$ cat src/rtl/oser16_train_tx.sv
// oser16_train_tx: transmit-side link trainer for an OSER16 serializer.
// Sends TRAIN_PAT until the far-end calibration flag is stable, then payload.
// A watchdog, a training request or loss of cal send the link back to training.
// Optional feature macro: OSER16_TX_STAT_EN adds the retrain_cnt statistics output.
module oser16_train_tx #(
  parameter int            FW        = 8,
  parameter logic [FW-1:0] TRAIN_PAT = 8'b0101_0101,
  parameter logic [FW-1:0] IDLE_PAT  = 8'b0000_1111,
  parameter int            HOLD_MIN  = 16,
  parameter int            STABLE    = 8,
  parameter int            RECAL_LEN = 4,
  parameter int            WD_W      = 12
) (
  input  logic          pclk,
  input  logic          rst,
  input  logic          cal,
  input  logic          train_req,
  input  logic [FW-1:0] din,
  input  logic          din_valid,
  output logic          din_ready,
  output logic [FW-1:0] d,
  output logic          recal,
  output logic          link_up,
`ifdef OSER16_TX_STAT_EN
  output logic [7:0]    retrain_cnt,
`endif
  output logic [2:0]    state
);

  localparam int HW = $clog2(HOLD_MIN + 1);
  localparam int SW = $clog2(STABLE + 1);
  localparam int RW = (RECAL_LEN > 1) ? $clog2(RECAL_LEN) : 1;
  localparam logic [HW-1:0]   HOLD_MAX = HW'(HOLD_MIN);
  localparam logic [SW-1:0]   STB_LAST = SW'(STABLE - 1);
  localparam logic [RW-1:0]   REC_LAST = RW'(RECAL_LEN - 1);
  localparam logic [WD_W-1:0] WD_MAX   = '1;

  typedef enum logic [2:0] {
    S_IDLE    = 3'd0,
    S_TRAIN   = 3'd1,
    S_CONFIRM = 3'd2,
    S_DATA    = 3'd3,
    S_RECAL   = 3'd4
  } st_t;

  st_t            st, st_n;
  logic           cal_m, cal_s;
  logic [3:0]     idle_cnt;
  logic [HW-1:0]  hold_cnt;
  logic [SW-1:0]  stb_cnt;
  logic [RW-1:0]  rec_cnt;
  logic [WD_W-1:0] wd_cnt;
  logic           enter_recal, enter_train;

  assign state     = st;
  assign link_up   = (st == S_DATA);
  assign din_ready = (st == S_DATA);
  assign recal     = (st == S_RECAL);

  assign enter_recal = (st != S_RECAL) && (st_n == S_RECAL);
  assign enter_train = (st != S_TRAIN) && (st_n == S_TRAIN);

  // Two-flop synchroniser for the asynchronous cal flag.
  always_ff @(posedge pclk or posedge rst) begin
    if (rst) begin
      cal_m <= 1'b0;
      cal_s <= 1'b0;
    end else begin
      cal_m <= cal;
      cal_s <= cal_m;
    end
  end

  // State register.
  always_ff @(posedge pclk or posedge rst) begin
    if (rst) st <= S_IDLE;
    else     st <= st_n;
  end

  // Next-state logic; train_req wins in the active states, qualifying cal beats the watchdog.
  always_comb begin
    st_n = st;
    case (st)
      S_IDLE:    if (idle_cnt == 4'd9) st_n = S_TRAIN;
      S_TRAIN: begin
        if (train_req)                          st_n = S_RECAL;
        else if (cal_s && hold_cnt == HOLD_MAX) st_n = S_CONFIRM;
        else if (wd_cnt == WD_MAX)              st_n = S_RECAL;
      end
      S_CONFIRM: begin
        if (train_req)                st_n = S_RECAL;
        else if (!cal_s)              st_n = S_TRAIN;
        else if (stb_cnt == STB_LAST) st_n = S_DATA;
        else if (wd_cnt == WD_MAX)    st_n = S_RECAL;
      end
      S_DATA: begin
        if (train_req)   st_n = S_RECAL;
        else if (!cal_s) st_n = S_TRAIN;
      end
      S_RECAL:   if (rec_cnt == REC_LAST) st_n = S_TRAIN;
      default:   st_n = S_IDLE;
    endcase
  end

  // Phase counters; the watchdog saturates so a late expiry can never wrap.
  always_ff @(posedge pclk or posedge rst) begin
    if (rst) begin
      idle_cnt <= '0;
      hold_cnt <= '0;
      stb_cnt  <= '0;
      rec_cnt  <= '0;
      wd_cnt   <= '0;
    end else begin
      idle_cnt <= (st == S_IDLE && st_n == S_IDLE) ? idle_cnt + 4'd1 : '0;
      stb_cnt  <= (st == S_CONFIRM && st_n == S_CONFIRM) ? stb_cnt + 1'b1 : '0;
      rec_cnt  <= (st == S_RECAL && st_n == S_RECAL) ? rec_cnt + 1'b1 : '0;
      if (enter_recal || enter_train)
        hold_cnt <= '0;
      else if (st == S_TRAIN && hold_cnt != HOLD_MAX)
        hold_cnt <= hold_cnt + 1'b1;
      if (enter_recal || st == S_DATA || st == S_IDLE)
        wd_cnt <= '0;
      else if ((st == S_TRAIN || st == S_CONFIRM) && wd_cnt != WD_MAX)
        wd_cnt <= wd_cnt + 1'b1;
    end
  end

  // Output word: payload path keyed on the current DATA state so the last accepted
  // word still goes out; otherwise the pattern of the state being entered.
  always_ff @(posedge pclk or posedge rst) begin
    if (rst)
      d <= '0;
    else if (st == S_DATA)
      d <= din_valid ? din : IDLE_PAT;
    else if (st_n == S_IDLE)
      d <= '0;
    else
      d <= TRAIN_PAT;
  end

`ifdef OSER16_TX_STAT_EN
  // Retrain statistics: every RECAL entry and every DATA->TRAIN drop, saturating.
  always_ff @(posedge pclk or posedge rst) begin
    if (rst)
      retrain_cnt <= '0;
    else if ((enter_recal || (st == S_DATA && st_n == S_TRAIN)) && retrain_cnt != 8'hFF)
      retrain_cnt <= retrain_cnt + 8'd1;
  end
`endif

endmodule

$ cat config.mk
export PLATFORM = ihp-sg13g2
export DESIGN_NAME = oser16_train_tx
export DESIGN_NICKNAME = d
export VERILOG_FILES = /design/src/rtl/oser16_train_tx.sv
export SDC_FILE = /design/constraint.sdc
export NUM_CORES = 1
export LEC_CHECK = 0
export ABC_AREA = 0
export BUFFER_PORTS_ARGS = -buffer_cell sg13g2_buf_4
export CAP_MARGIN = 20
export CORE_MARGIN = 20
export CORE_UTILIZATION = 51
export CTS_CLUSTER_DIAMETER = 40
export DETAILED_ROUTE_END_ITERATION = 16
export GPL_TIMING_DRIVEN = 0
export PLACE_DENSITY = 0.77
export SLEW_MARGIN = 10
export SYNTH_ARGS = -nofsm -noshare
export SYNTH_HDL_FRONTEND = slang
export SYNTH_SLANG_ARGS = --single-unit
export TNS_END_PERCENT = 1
$ cat constraint.sdc
create_clock -name pclk -period 1.23 [get_ports pclk]
set_input_delay 0.246 -clock pclk [delete_from_list [all_inputs] [get_ports pclk]]
set_output_delay 0.246 -clock pclk [all_outputs]
set_load 0.01 [all_outputs]
$ cat ihp-sg13g2_excerpts/config.mk
# Excerpt of ihp-sg13g2/config.mk
# A value set with ?= is a default, which the design's own settings replace.
export DONT_USE_CELLS += \
sg13g2_lgcp_1 \
sg13g2_sighold \
sg13g2_slgcp_1 \
sg13g2_dfrbp_2
export IO_PLACER_V ?= Metal2
export IO_PLACER_H ?= Metal3
export MIN_ROUTING_LAYER    ?= Metal2
export MAX_ROUTING_LAYER    ?= Metal5
$ cat ihp-sg13g2_excerpts/tech.lef
# Excerpt of ihp-sg13g2/lef/sg13g2_tech.lef
LAYER Metal1
  TYPE ROUTING ;
  DIRECTION HORIZONTAL ;
  PITCH 0.42 ;
  WIDTH 0.16 ;
END Metal1
LAYER Metal2
  TYPE ROUTING ;
  DIRECTION VERTICAL ;
  PITCH 0.48 ;
  WIDTH 0.20 ;
END Metal2
LAYER Metal3
  TYPE ROUTING ;
  DIRECTION HORIZONTAL ;
  PITCH 0.42 ;
  WIDTH 0.20 ;
END Metal3
LAYER Metal4
  TYPE ROUTING ;
  DIRECTION VERTICAL ;
  PITCH 0.48 ;
  WIDTH 0.20 ;
END Metal4
LAYER Metal5
  TYPE ROUTING ;
  DIRECTION HORIZONTAL ;
  PITCH 0.42 ;
  WIDTH 0.20 ;
END Metal5
# Excerpt of ihp-sg13g2/lef/sg13g2_stdcell.lef
SITE CoreSite
  CLASS CORE ;
  SIZE 0.48 BY 3.78 ;
END CoreSite
$ cat ihp-sg13g2_excerpts/setRC.tcl
# Excerpt of ihp-sg13g2/setRC.tcl
# kohm/um and pF/um, for estimates until the routed wires are extracted.
set_layer_rc -layer Metal2 -resistance 2.53519E-03 -capacitance 1.69121E-04
set_layer_rc -layer Metal3 -resistance 1.54329E-03 -capacitance 1.82832E-04
set_layer_rc -layer Metal4 -resistance 6.31424E-04 -capacitance 1.66454E-04
set_layer_rc -layer Metal5 -resistance 6.84051E-04 -capacitance 8.57431E-05
set_wire_rc -signal -resistance 2.07259E-03 -capacitance 1.73072E-04
set_wire_rc -clock -resistance 2.48603E-03 -capacitance 1.44812E-04
$ cat ihp-sg13g2_excerpts/cells.lib
/* An excerpt, not the whole library; the values are those that the flow read. It holds, for a
   selection of cell families, the type with the most instances after synthesis of run 1. It also
   covers part of the worst setup path after layout of run 1. Delay tables are given for some arcs
   of that path, cut to the rows and columns near its slews and loads. Where several tables fit an
   arc's edges, the slowest sets its delay; tables that set no delay on this path are left out.
   Other cells, attributes and tables are omitted. */
/* ihp-sg13g2/lib/sg13g2_stdcell_typ_1p20V_25C.lib */
library (sg13g2_stdcell_typ_1p20V_25C) {
  delay_model : table_lookup;
  capacitive_load_unit (1,pf);
  leakage_power_unit : "1pW";
  time_unit : "1ns";
  voltage_unit : "1V";
  input_threshold_pct_fall : 50;
  input_threshold_pct_rise : 50;
  nom_temperature : 25;
  nom_voltage : 1.2;
  output_threshold_pct_fall : 50;
  output_threshold_pct_rise : 50;
  slew_lower_threshold_pct_fall : 20;
  slew_lower_threshold_pct_rise : 20;
  slew_upper_threshold_pct_fall : 80;
  slew_upper_threshold_pct_rise : 80;
  operating_conditions (sg13g2_stdcell_typ_1p20V_25C) {
    process : 1;
    temperature : 25;
    voltage : 1.2;
  }
  lu_table_template (TIMING_DELAY_7x7ds1) {
    variable_1 : input_net_transition;
    variable_2 : total_output_net_capacitance;
  }
  cell (sg13g2_a21o_1) {
    area : 12.7008;
    pin (X) {
      direction : "output";
      function : "((A1*A2)+B1)";
      max_capacitance : 0.3;
      timing () {
        related_pin : "B1";
        timing_sense : positive_unate;
        timing_type : combinational;
        when : "(A1 * !A2)";
        cell_fall (TIMING_DELAY_7x7ds1) {
          index_1 ("0.0186, 0.0966");
          index_2 ("0.001, 0.0234");
          values ( \
            "0.0901402, 0.154753", \
            "0.12255, 0.187535" \
          );
        }
      }
    }
    pin (A1) {
      direction : "input";
      capacitance : 0.00271758;
      rise_capacitance : 0.00270998;
      fall_capacitance : 0.00272519;
    }
    pin (A2) {
      direction : "input";
      capacitance : 0.00280734;
      rise_capacitance : 0.00285139;
      fall_capacitance : 0.00276328;
    }
    pin (B1) {
      direction : "input";
      capacitance : 0.00263163;
      rise_capacitance : 0.00269596;
      fall_capacitance : 0.00256731;
    }
  }
  cell (sg13g2_a21oi_1) {
    area : 9.072;
    cell_leakage_power : 114.477;
    pin (Y) {
      direction : "output";
      function : "!((A1*A2)+B1)";
      max_capacitance : 0.3;
    }
    pin (A1) {
      direction : "input";
      capacitance : 0.00301392;
      rise_capacitance : 0.00298592;
      fall_capacitance : 0.00304192;
    }
    pin (A2) {
      direction : "input";
      capacitance : 0.00304949;
      rise_capacitance : 0.00309582;
      fall_capacitance : 0.00300316;
    }
    pin (B1) {
      direction : "input";
      capacitance : 0.00287829;
      rise_capacitance : 0.0029488;
      fall_capacitance : 0.00280779;
    }
  }
  cell (sg13g2_buf_8) {
    area : 23.5872;
    pin (X) {
      direction : "output";
      function : "A";
      max_capacitance : 2.4;
      timing () {
        related_pin : "A";
        timing_sense : positive_unate;
        timing_type : combinational;
        cell_fall (TIMING_DELAY_7x7ds1) {
          index_1 ("0.0186, 0.0966, 0.174");
          index_2 ("0.001, 0.1872");
          values ( \
            "0.0630408, 0.128584", \
            "0.100198, 0.166951", \
            "0.124937, 0.193854" \
          );
        }
      }
    }
    pin (A) {
      direction : "input";
      capacitance : 0.00856578;
      rise_capacitance : 0.00870885;
      fall_capacitance : 0.00842272;
    }
  }
  cell (sg13g2_dfrbpq_1) {
    area : 48.9888;
    cell_leakage_power : 510.516;
    pin (Q) {
      direction : "output";
      function : "IQ";
      max_capacitance : 0.3;
    }
    pin (CLK) {
      direction : "input";
      capacitance : 0.00276968;
      rise_capacitance : 0.00296935;
      fall_capacitance : 0.00253673;
    }
    pin (D) {
      direction : "input";
      capacitance : 0.00141962;
      rise_capacitance : 0.00140953;
      fall_capacitance : 0.00142972;
    }
    pin (RESET_B) {
      direction : "input";
      capacitance : 0.00508666;
      rise_capacitance : 0.00509659;
      fall_capacitance : 0.00507838;
    }
    ff (IQ,IQN) {
      clear : "RESET_B'";
      clocked_on : "CLK";
      next_state : "D";
    }
  }
  cell (sg13g2_dfrbpq_2) {
    area : 50.8032;
    pin (Q) {
      direction : "output";
      function : "IQ";
      max_capacitance : 0.6;
      timing () {
        related_pin : "CLK";
        timing_sense : non_unate;
        timing_type : rising_edge;
        cell_fall (TIMING_DELAY_7x7ds1) {
          index_1 ("0.0186, 0.0966, 0.174");
          index_2 ("0.001, 0.0468");
          values ( \
            "0.166796, 0.229169", \
            "0.204373, 0.266674", \
            "0.229688, 0.291984" \
          );
        }
      }
    }
    pin (CLK) {
      direction : "input";
      capacitance : 0.00277906;
      rise_capacitance : 0.00297907;
      fall_capacitance : 0.00254571;
    }
    pin (D) {
      direction : "input";
      capacitance : 0.00142328;
      rise_capacitance : 0.00141333;
      fall_capacitance : 0.00143324;
    }
    pin (RESET_B) {
      direction : "input";
      capacitance : 0.00513072;
      rise_capacitance : 0.00514108;
      fall_capacitance : 0.00512209;
    }
    ff (IQ,IQN) {
      clear : "RESET_B'";
      clocked_on : "CLK";
      next_state : "D";
    }
  }
  cell (sg13g2_inv_1) {
    area : 5.4432;
    cell_leakage_power : 63.0032;
    pin (Y) {
      direction : "output";
      function : "!(A)";
      max_capacitance : 0.3;
    }
    pin (A) {
      direction : "input";
      capacitance : 0.00286745;
      rise_capacitance : 0.0029192;
      fall_capacitance : 0.00281571;
    }
  }
  cell (sg13g2_nand2b_1) {
    area : 9.072;
    pin (Y) {
      direction : "output";
      function : "!(!A_N*B)";
      max_capacitance : 0.3;
      timing () {
        related_pin : "A_N";
        timing_sense : positive_unate;
        timing_type : combinational;
        cell_fall (TIMING_DELAY_7x7ds1) {
          index_1 ("0.0186, 0.0966");
          index_2 ("0.001, 0.0234");
          values ( \
            "0.0626503, 0.158686", \
            "0.0948581, 0.191487" \
          );
        }
      }
    }
    pin (A_N) {
      direction : "input";
      capacitance : 0.00224218;
      rise_capacitance : 0.0022721;
      fall_capacitance : 0.00221226;
    }
    pin (B) {
      direction : "input";
      capacitance : 0.00302537;
      rise_capacitance : 0.00314371;
      fall_capacitance : 0.00290704;
    }
  }
  cell (sg13g2_nor2_1) {
    area : 7.2576;
    cell_leakage_power : 82.9235;
    pin (Y) {
      direction : "output";
      function : "!(A+B)";
      max_capacitance : 0.3;
    }
    pin (A) {
      direction : "input";
      capacitance : 0.00304068;
      rise_capacitance : 0.00301218;
      fall_capacitance : 0.00306918;
    }
    pin (B) {
      direction : "input";
      capacitance : 0.00291906;
      rise_capacitance : 0.00299277;
      fall_capacitance : 0.00284534;
    }
  }
  cell (sg13g2_nor3_2) {
    area : 16.3296;
    pin (Y) {
      direction : "output";
      function : "!(A+B+C)";
      max_capacitance : 0.6;
      timing () {
        related_pin : "B";
        timing_sense : negative_unate;
        timing_type : combinational;
        cell_rise (TIMING_DELAY_7x7ds1) {
          index_1 ("0.0966, 0.174");
          index_2 ("0.001, 0.0468");
          values ( \
            "0.0892436, 0.298488", \
            "0.103805, 0.324675" \
          );
        }
      }
    }
    pin (A) {
      direction : "input";
      capacitance : 0.00575969;
      rise_capacitance : 0.00569391;
      fall_capacitance : 0.00582547;
    }
    pin (B) {
      direction : "input";
      capacitance : 0.0057518;
      rise_capacitance : 0.00575015;
      fall_capacitance : 0.00575344;
    }
    pin (C) {
      direction : "input";
      capacitance : 0.00557185;
      rise_capacitance : 0.00574315;
      fall_capacitance : 0.00540054;
    }
  }
  cell (sg13g2_o21ai_1) {
    area : 9.072;
    pin (Y) {
      direction : "output";
      function : "!((A1+A2)*B1)";
      max_capacitance : 0.3;
      timing () {
        related_pin : "B1";
        timing_sense : negative_unate;
        timing_type : combinational;
        when : "(!A1 * A2)";
        cell_fall (TIMING_DELAY_7x7ds1) {
          index_1 ("0.0966, 0.174, 0.3294");
          index_2 ("0.001, 0.0234, 0.039");
          values ( \
            "0.0513187, 0.164905, 0.230136", \
            "0.0623565, 0.198658, 0.268314", \
            "0.0764785, 0.250706, 0.332275" \
          );
        }
      }
    }
    pin (A1) {
      direction : "input";
      capacitance : 0.00337155;
      rise_capacitance : 0.00346418;
      fall_capacitance : 0.00327892;
    }
    pin (A2) {
      direction : "input";
      capacitance : 0.0033406;
      rise_capacitance : 0.00352754;
      fall_capacitance : 0.00315366;
    }
    pin (B1) {
      direction : "input";
      capacitance : 0.00320963;
      rise_capacitance : 0.00329962;
      fall_capacitance : 0.00311964;
    }
  }
  cell (sg13g2_xor2_1) {
    area : 14.5152;
    cell_leakage_power : 184.817;
    pin (X) {
      direction : "output";
      function : "(A^B)";
      max_capacitance : 0.3;
    }
    pin (A) {
      direction : "input";
      capacitance : 0.00574527;
      rise_capacitance : 0.00581365;
      fall_capacitance : 0.00567688;
    }
    pin (B) {
      direction : "input";
      capacitance : 0.00513561;
      rise_capacitance : 0.00521677;
      fall_capacitance : 0.00505445;
    }
  }
}
### The excerpt's cells in the synthesized netlist of run 1

Cells by type
* dfrbpq_1: count 40, area of all instances 1959.6 µm²
* nor2_1: count 31, area of all instances 225.0 µm²
* inv_1: count 14, area of all instances 76.2 µm²
* xor2_1: count 13, area of all instances 188.7 µm²
* a21oi_1: count 12, area of all instances 108.9 µm²
* nand2b_1: count 6, area of all instances 54.4 µm²
* o21ai_1: count 6, area of all instances 54.4 µm²
* buf_8: count 1, area of all instances 23.6 µm²
* nor3_2: count 1, area of all instances 16.3 µm²
* a21o_1: count 1, area of all instances 12.7 µm²
* types not in the excerpt (20): count 68, area of all instances 729.3 µm²
* all cells: count 193, area of all instances 3449.1 µm²

### Cell delays on the worst setup path of the routed design of run 1

Extracted parasitics: loads include the wires, and delays are computed at the effective capacitance, not at the whole load.

* kind: reg2reg
* clock arrival at the launching flip-flop: 0.2288 ns

Arc by arc
* dfrbpq_2: timing arc CLK->Q, edges rise->fall, wire delay to the input 0.0000 ns, input transition 0.0415 ns, fanout 2, output load 0.0106 pF, arc delay 0.1909 ns
* buf_4: timing arc A->X, edges fall->fall, wire delay to the input 0.0000 ns, input transition 0.0299 ns, fanout 3, output load 0.0185 pF, arc delay 0.0800 ns
* buf_8: timing arc A->X, edges fall->fall, wire delay to the input 0.0001 ns, input transition 0.0286 ns, fanout 8, output load 0.0441 pF, arc delay 0.0827 ns
* nand2b_1: timing arc A_N->Y, edges fall->fall, wire delay to the input 0.0005 ns, input transition 0.0311 ns, fanout 2, output load 0.0073 pF, arc delay 0.0947 ns
* a21o_1: timing arc B1->X, edges fall->fall, wire delay to the input 0.0001 ns, input transition 0.0628 ns, fanout 1, output load 0.0076 pF, arc delay 0.1276 ns
* a221oi_1: timing arc B1->Y, edges fall->rise, wire delay to the input 0.0001 ns, input transition 0.0399 ns, fanout 2, output load 0.0102 pF, arc delay 0.1860 ns
* o21ai_1: timing arc B1->Y, edges rise->fall, wire delay to the input 0.0001 ns, input transition 0.1962 ns, fanout 3, output load 0.0148 pF, arc delay 0.1518 ns
* nor3_2: timing arc B->Y, edges fall->rise, wire delay to the input 0.0002 ns, input transition 0.1261 ns, fanout 3, output load 0.0116 pF, arc delay 0.1440 ns
* buf_2: timing arc A->X, edges rise->rise, wire delay to the input 0.0001 ns, input transition 0.1163 ns, fanout 4, output load 0.0215 pF, arc delay 0.1315 ns
* a21oi_1: timing arc B1->Y, edges rise->fall, wire delay to the input 0.0004 ns, input transition 0.0562 ns, fanout 1, output load 0.0023 pF, arc delay 0.0364 ns

* arrival time: 1.4560 ns
* required time: 1.3437 ns
* path slack: -0.1123 ns

==> impl_metrics.env, run 1 <==
export IMPL_run_status="finished with violations"
export IMPL_violations="setup timing"
export IMPL_synth_compound_area_share=0.0615
export IMPL_initial_antenna_violation_count=0
export IMPL_fmaxAchievable_ghz=0.745
export IMPL_floorplan_io_pins=27
export IMPL_grt_pass1_wl_um=9850
export IMPL_critPathKind="flip-flop to flip-flop"
export IMPL_floorplan_die_area_mm2=0.0149
export IMPL_grt_max_degree=9
export IMPL_nWellTaps=0
export IMPL_clock_sinks=40
export IMPL_diodes=0
export IMPL_yosys_most_used_dff="dfrbpq_1"
export IMPL_clockRootBuffer="buf_4"
export IMPL_drt_total_wl_um=6250
export IMPL_power_frac_clock=0.168
export IMPL_max_vdd_ir_drop_v=0.00648
export IMPL_fanout_violations=0
export IMPL_placement_setup_worst_slack_ns=-0.359
export IMPL_sequentialPowerShare=0.653
export IMPL_synth_lib_cells_used_distinct=30
export IMPL_synth_area_leader_cell="dfrbpq_1"
export IMPL_number_of_hold_slack_violations_in_the_final_timing_report=0
export IMPL_cp_buffers_inverters=3
export IMPL_final_min_period_over_clock_period=1.09
export IMPL_synth_avg_cell_area_um2=17.9
export IMPL_xor_xnor_fraction_of_synth_area=0.0968
export IMPL_tritoncts="done"
export IMPL_fin_ws_ns=-0.112
export IMPL_critical_path_slowest_cell="dfrbpq_2"
export IMPL_path_cells="buf_4, buf_8, nand2b_1, a21o_1, a221oi_1, o21ai_1, nor3_2, buf_2, a21oi_1"
export IMPL_drt_pass1_iterations=4
export IMPL_deepest_clock_path_buffer_count=2
export IMPL_timing_final_setup_violations=24
export IMPL_worstSetupEndpointType="flip-flop"
export IMPL_vias_per_cell=5.88
export IMPL_power_static_leakage_nw=159
export IMPL_timing_slew_headroom=0.908
export IMPL_critical_path_arrival_ns=1.46
export IMPL_tritoncts_num_buffers=9
export IMPL_cpPeakStageDelay_ns=0.19
export IMPL_port_buffers=26
export IMPL_p_comb_frac=0.180
export IMPL_post_route_drc_count=0
export IMPL_final_core_utilization=0.678
export IMPL_ctsHtreeMaxLevel=3
export IMPL_ys_seq_elements=40
export IMPL_largest_family_of_logic_cells_by_synthesized_area="simple AND/OR/NAND/NOR gates"
export IMPL_place_congestion=0.464
export IMPL_synth_mux_area_fraction=0
export IMPL_worst_endpoint_required_ns=1.34
export IMPL_switching_fraction_of_total_power=0.206
export IMPL_post_synth_instance_area_mm2=0.00345
export IMPL_synth_simple_area_share=0.231
export IMPL_timing_max_transition_violations_final=0
export IMPL_floorplan_rows=21
export IMPL_rsz_0062_raised_after_global_routing="yes"
export IMPL_synth_seq_area_share=0.568
export IMPL_die_w_um=122
export IMPL_dp_cells=230
export IMPL_tightest_slew_ns=0.230
export IMPL_drt_wirelength_per_cell_um=23.7
export IMPL_die_h_um=122
export IMPL_cell_internal_pwr_mw=2.63
export IMPL_layoutNonFillerInstCount=264
export IMPL_synth_top_cell_area_share=0.568
export IMPL_post_synth_inst_count=193
export IMPL_switching_power_uw=680
export IMPL_design_power_total_mw=3.31
export IMPL_synthesized_nets=206
export IMPL_vias=1551
export IMPL_cp_top_family="compound AO/OA/AOI/OAI gates"
export IMPL_startpoint_type="flip-flop"
export IMPL_finalWorstPathRequiredPeriod_ns=1.34
export IMPL_hold_path_class="input pin to flip-flop"
export IMPL_synthesis_yosys_warnings=1
export IMPL_detailedRoute_firstIterationViolations=71
export IMPL_nNetsFinal=279
export IMPL_grt_ovfl_total=0
export IMPL_first_global_vias=1596
export IMPL_groute_usage_overall=0.0612
export IMPL_p_per_area_mw_per_mm2=753
export IMPL_clkSlewWorstSetupHoldPaths_ns=0.04
export IMPL_clock_latency_ns=0.23
export IMPL_number_of_violations_of_the_max_capacitance_limit=0
export IMPL_initial_core_utilization=0.532
export IMPL_synth_area_leaders="dfrbpq_1, nor2_1, xor2_1"
export IMPL_drive_gt1_frac=0.292
export IMPL_placed_wire_length_estimate_after_detailed_placement_um=4180
export IMPL_crit_fanout=8
export IMPL_syn_to_final_growth_pct=27.4
export IMPL_clock_skew_final_ns=0.00303
export IMPL_placeableCoreArea_mm2=0.00648
export IMPL_ant_nets=0
[cell usage in the layout (no fill, tap or decap), types with 7 or more instances in the layout]
cell type	Yosys	layout
buf_4	2	38
dfrbpq_1	40	30
buf_1	1	29
nor2_1	31	24
xor2_1	13	13
inv_1	14	12
a21oi_1	12	11
xnor2_1	10	10
dfrbpq_2	0	10
nand2_1	12	9
nor2_2	0	7
[cells in the mapped netlist, types with 2 or more instances]
cell type and number:
a22oi_1 2, nor3_1 5, and3_1 4, nand3_1 6
or3_1 3, inv_1 14, nor2_1 31, nor2b_1 3
nand4_1 6, a21oi_1 12, nand2b_1 6, nand2_1 12
and2_1 6, o21ai_1 6, xor2_1 13, xnor2_1 10
dfrbpq_1 40, buf_4 2
[power groups by stage]
stage                     clock [mW]  combinational (mW)  sequential (mW)
after global placement             0               0.486             2.16
after detailed placement           0               0.512             2.17
after floorplan                    0               0.306             2.15
after CTS                      0.562               0.588             2.15
final                          0.554               0.594             2.16
after global routing           0.616               0.648             2.17
[sequential cells by signal, summed over array words and instances, names as in the netlist]
| name | count |
|---|---|
| wd_cnt | 12 |
| d | 8 |
| hold_cnt | 5 |
| idle_cnt | 4 |
| stb_cnt | 4 |
| state | 3 |
| rec_cnt | 2 |
| cal_m | 1 |
| cal_s | 1 |
[logic make-up (layout without fill, tap and decap cells)]
family                    count (synthesis)  count (layout)
AOI/OAI and AO/OA                        22              22
xor gates and xnor gates                 23              23
buffers and inverters                    19              90
DFF                                      40              40
and+or+nand+nor                          89              89
[repair_timing]
item | 4_1_cts | 5_1_grt
hold buffers | 0 | 0
endpoints found under the setup margin | 30 | 31
pin swaps | 13 | 10
gates resized for setup | 34 | 7
cloned | 0 | 0
setup buffers | 22 | 3
[final cells by class]
class / count / area, um2
timing repair buffer: 62 / 708
clock buffer: 9 / 131
fill: 307 / 2080
inverter: 14 / 79.8
sequential: 40 / 1980
buffer: 5 / 78.0
multi-input combinational: 134 / 1420
[stage by stage]
| step | setup TNS [ns] | area, um2 | hold slack, ns |
|---|---|---|---|
| 6_report | -1.33 | 4390 | 0.103 |
| 5_1_grt | -3.78 | 4390 | 0.0763 |
| 4_1_cts | -0.554 | 4340 | 0.0953 |
| 3_5_place_dp | -6.02 | 3910 | 0.188 |
| 3_3_place_gp | -12.60 | 3830 | 0.189 |
| 2_1_floorplan | 0 | 3450 | 0.184 |
[per-layer routing]
| metal | vias up | global-route usage | routed length (um) |
|---|---|---|---|
| Metal1 | 809 | - | - |
| Metal2 | 710 | 0.167 | 3700 |
| Metal3 | 32 | 0.0876 | 2350 |
| Metal4 | 0 | 0 | 202 |
| Metal5 | - | 0 | 0 |
[path summary, 6_finish.rpt]
path	endpoint	from	depth (start not counted)	slack (ns)
max in group asynchronous	wd_cnt[7]$_DFFE_PP0P_	rst	5	0.31
min in group asynchronous	wd_cnt[10]$_DFFE_PP0P_	rst	3	0.37
hold reg to reg	cal_s$_DFF_PP0_	cal_m$_DFF_PP0_	0	0.20
setup / recovery	d[2]$_DFF_PP0_	state[0]$_DFF_PP0_	9	-0.11
hold / removal	cal_m$_DFF_PP0_	cal	1	0.10
setup reg to reg	d[2]$_DFF_PP0_	state[0]$_DFF_PP0_	9	-0.11
Power figures use the tool's default switching activity.
==> run 2, diff against run 1 <==
Settings changed: CELL_PAD_IN_SITES_DETAIL_PLACEMENT from default to 0, CELL_PAD_IN_SITES_GLOBAL_PLACEMENT from default to 1, CORE_ASPECT_RATIO from default to 2, CORE_UTILIZATION 51 to 41, PLACE_DENSITY 0.77 to default, PLACE_DENSITY_LB_ADDON from default to 0.1.
==> impl_metrics.env, run 2 (synthesis results as in run 1) <==
export IMPL_r2r_worst_path_cells=9
export IMPL_design_area_mm2=0.00429
export IMPL_number_of_hold_slack_violations_in_the_final_timing_report=0
export IMPL_grt_ovfl_total=0
export IMPL_number_of_violations_of_the_max_capacitance_limit=0
export IMPL_floorplan_die_area_mm2=0.0178
export IMPL_clkSlewWorstSetupHoldPaths_ns=0.04
export IMPL_place_congestion=0.492
export IMPL_drt_total_wl_um=6200
export IMPL_power_static_leakage_nw=255
export IMPL_clock_sinks=40
export IMPL_fin_worst_hold_slack_ns=0.108
export IMPL_final_core_utilization=0.535
export IMPL_tns_ns=-1.45
export IMPL_p_per_area_mw_per_mm2=760
export IMPL_initial_core_utilization=0.430
export IMPL_critical_path_slowest_cell="dfrbpq_2"
export IMPL_grt_pass1_wl_um=9790
export IMPL_design_power_total_mw=3.26
export IMPL_crit_fanout=8
export IMPL_syn_to_final_growth_pct=24.4
export IMPL_clock_latency_ns=0.23
export IMPL_cp_top_family="compound AO/OA/AOI/OAI gates"
export IMPL_vias_per_cell=5.64
export IMPL_tritoncts_num_buffers=9
export IMPL_placement_setup_worst_slack_ns=-0.331
export IMPL_layout_common_cells="buf_4, nor2_1, dfrbpq_1"
export IMPL_largest_register_ff_count=12
export IMPL_floorplan_io_pins=27
export IMPL_vias=1460
export IMPL_tritoncts="done"
export IMPL_cp_buffers_inverters=3
export IMPL_diodes=0
export IMPL_largestRegisters="wd_cnt: 12 flops, d: 8 flops, hold_cnt: 5 flops"
export IMPL_r2r_end="d[0]$_DFF_PP0_"
export IMPL_timing_final_setup_violations=24
export IMPL_setup_worst_path_start="state[2]$_DFF_PP0_"
export IMPL_layoutNonFillerInstCount=259
export IMPL_groute_usage_overall=0.0525
export IMPL_post_route_drc_count=0
export IMPL_die_h_um=170
export IMPL_startpoint_type="flip-flop"
export IMPL_placed_wire_length_estimate_after_detailed_placement_um=4690
export IMPL_critical_path_arrival_ns=1.44
export IMPL_worstReg2RegStart="state[2]$_DFF_PP0_"
export IMPL_largest_register_by_flop_count="wd_cnt"
export IMPL_hold_path_class="input pin to flip-flop"
export IMPL_port_buffers=26
export IMPL_fanout_violations=0
export IMPL_dpl_instance_area_mm2=0.00390
export IMPL_deepest_clock_path_buffer_count=2
export IMPL_cpPeakStageDelay_ns=0.21
export IMPL_drive_gt1_frac=0.274
export IMPL_fmaxAchievable_ghz=0.750
export IMPL_first_global_vias=1517
export IMPL_finalWorstPathRequiredPeriod_ns=1.33
export IMPL_drt_wirelength_per_cell_um=23.9
export IMPL_crit_end="d[0]$_DFF_PP0_"
export IMPL_rsz_0062_raised_after_global_routing="yes"
export IMPL_worstSetupEndpointType="flip-flop"
export IMPL_run_status="finished with violations"
export IMPL_final_min_period_over_clock_period=1.08
export IMPL_max_vdd_ir_drop_v=0.00705
export IMPL_path_cells="buf_8, buf_2, nand2b_1, nor2_1, a221oi_1, o21ai_1, nor3_2, buf_2, a21oi_1"
export IMPL_tightest_slew_ns=0.246
export IMPL_floorplan_rows=33
export IMPL_nNetsFinal=274
export IMPL_clock_skew_final_ns=0.00502
export IMPL_dp_cells=229
export IMPL_critPathKind="flip-flop to flip-flop"
export IMPL_crit_path_top_cell_by_count="buf_2"
export IMPL_hold_path_startpoint="cal"
export IMPL_worst_endpoint_required_ns=1.34
export IMPL_fin_ws_ns=-0.103
export IMPL_clockRootBuffer="buf_4"
export IMPL_initial_antenna_violation_count=0
export IMPL_reg2reg_setup_slack_ns=-0.10
export IMPL_timing_slew_headroom=0.902
export IMPL_detailedRoute_firstIterationViolations=67
export IMPL_cts_hold_buf=0
export IMPL_violations="setup timing"
export IMPL_die_w_um=105
export IMPL_ant_nets=0
export IMPL_ctsHtreeMaxLevel=3
export IMPL_grt_max_degree=9
export IMPL_drt_pass1_iterations=4
export IMPL_nWellTaps=0
export IMPL_mostFrequentLayoutCell="buf_4"
export IMPL_timing_max_transition_violations_final=0
export IMPL_path_depth=9
export IMPL_placeableCoreArea_mm2=0.00802
run 2: repair_timing:
item,in CTS,in global routing
cloned,0,0
gates resized for setup,21,8
setup buffers,15,6
pin swaps,10,10
setup endpoints to repair,31,30
run 2: layer usage:
| layer | part of all wire | routed length (um) | track usage |
|---|---|---|---|
| Metal3 | 0.32 | 1980 | 0.0618 |
| Metal5 | 0 | 0 | 0 |
| Metal2 | 0.67 | 4140 | 0.162 |
| Metal4 | 0.012 | 76 | 0 |
run 2: worst min path at each step:
stage                            to  cells after the start
floorplan           cal_s$_DFF_PP0_                      0
global placement    cal_s$_DFF_PP0_                      0
detailed placement  cal_s$_DFF_PP0_                      0
CTS                 cal_m$_DFF_PP0_                      1
global route        cal_m$_DFF_PP0_                      1
finish              cal_m$_DFF_PP0_                      1
run 2: cell type report:
type	instances	area [um2]
buffer	5	68.9
clock buffer	9	131
fill	464	3730
inverter	14	79.8
multi-input combinational	134	1390
sequential	40	1980
timing repair buffer	57	642
run 2: power by group:
part | internal [mW] | total (mW) | switching (mW)
Clock | 0.268 | 0.539 | 0.271
Sequential | 2.04 | 2.15 | 0.109
Combinational | 0.292 | 0.569 | 0.277
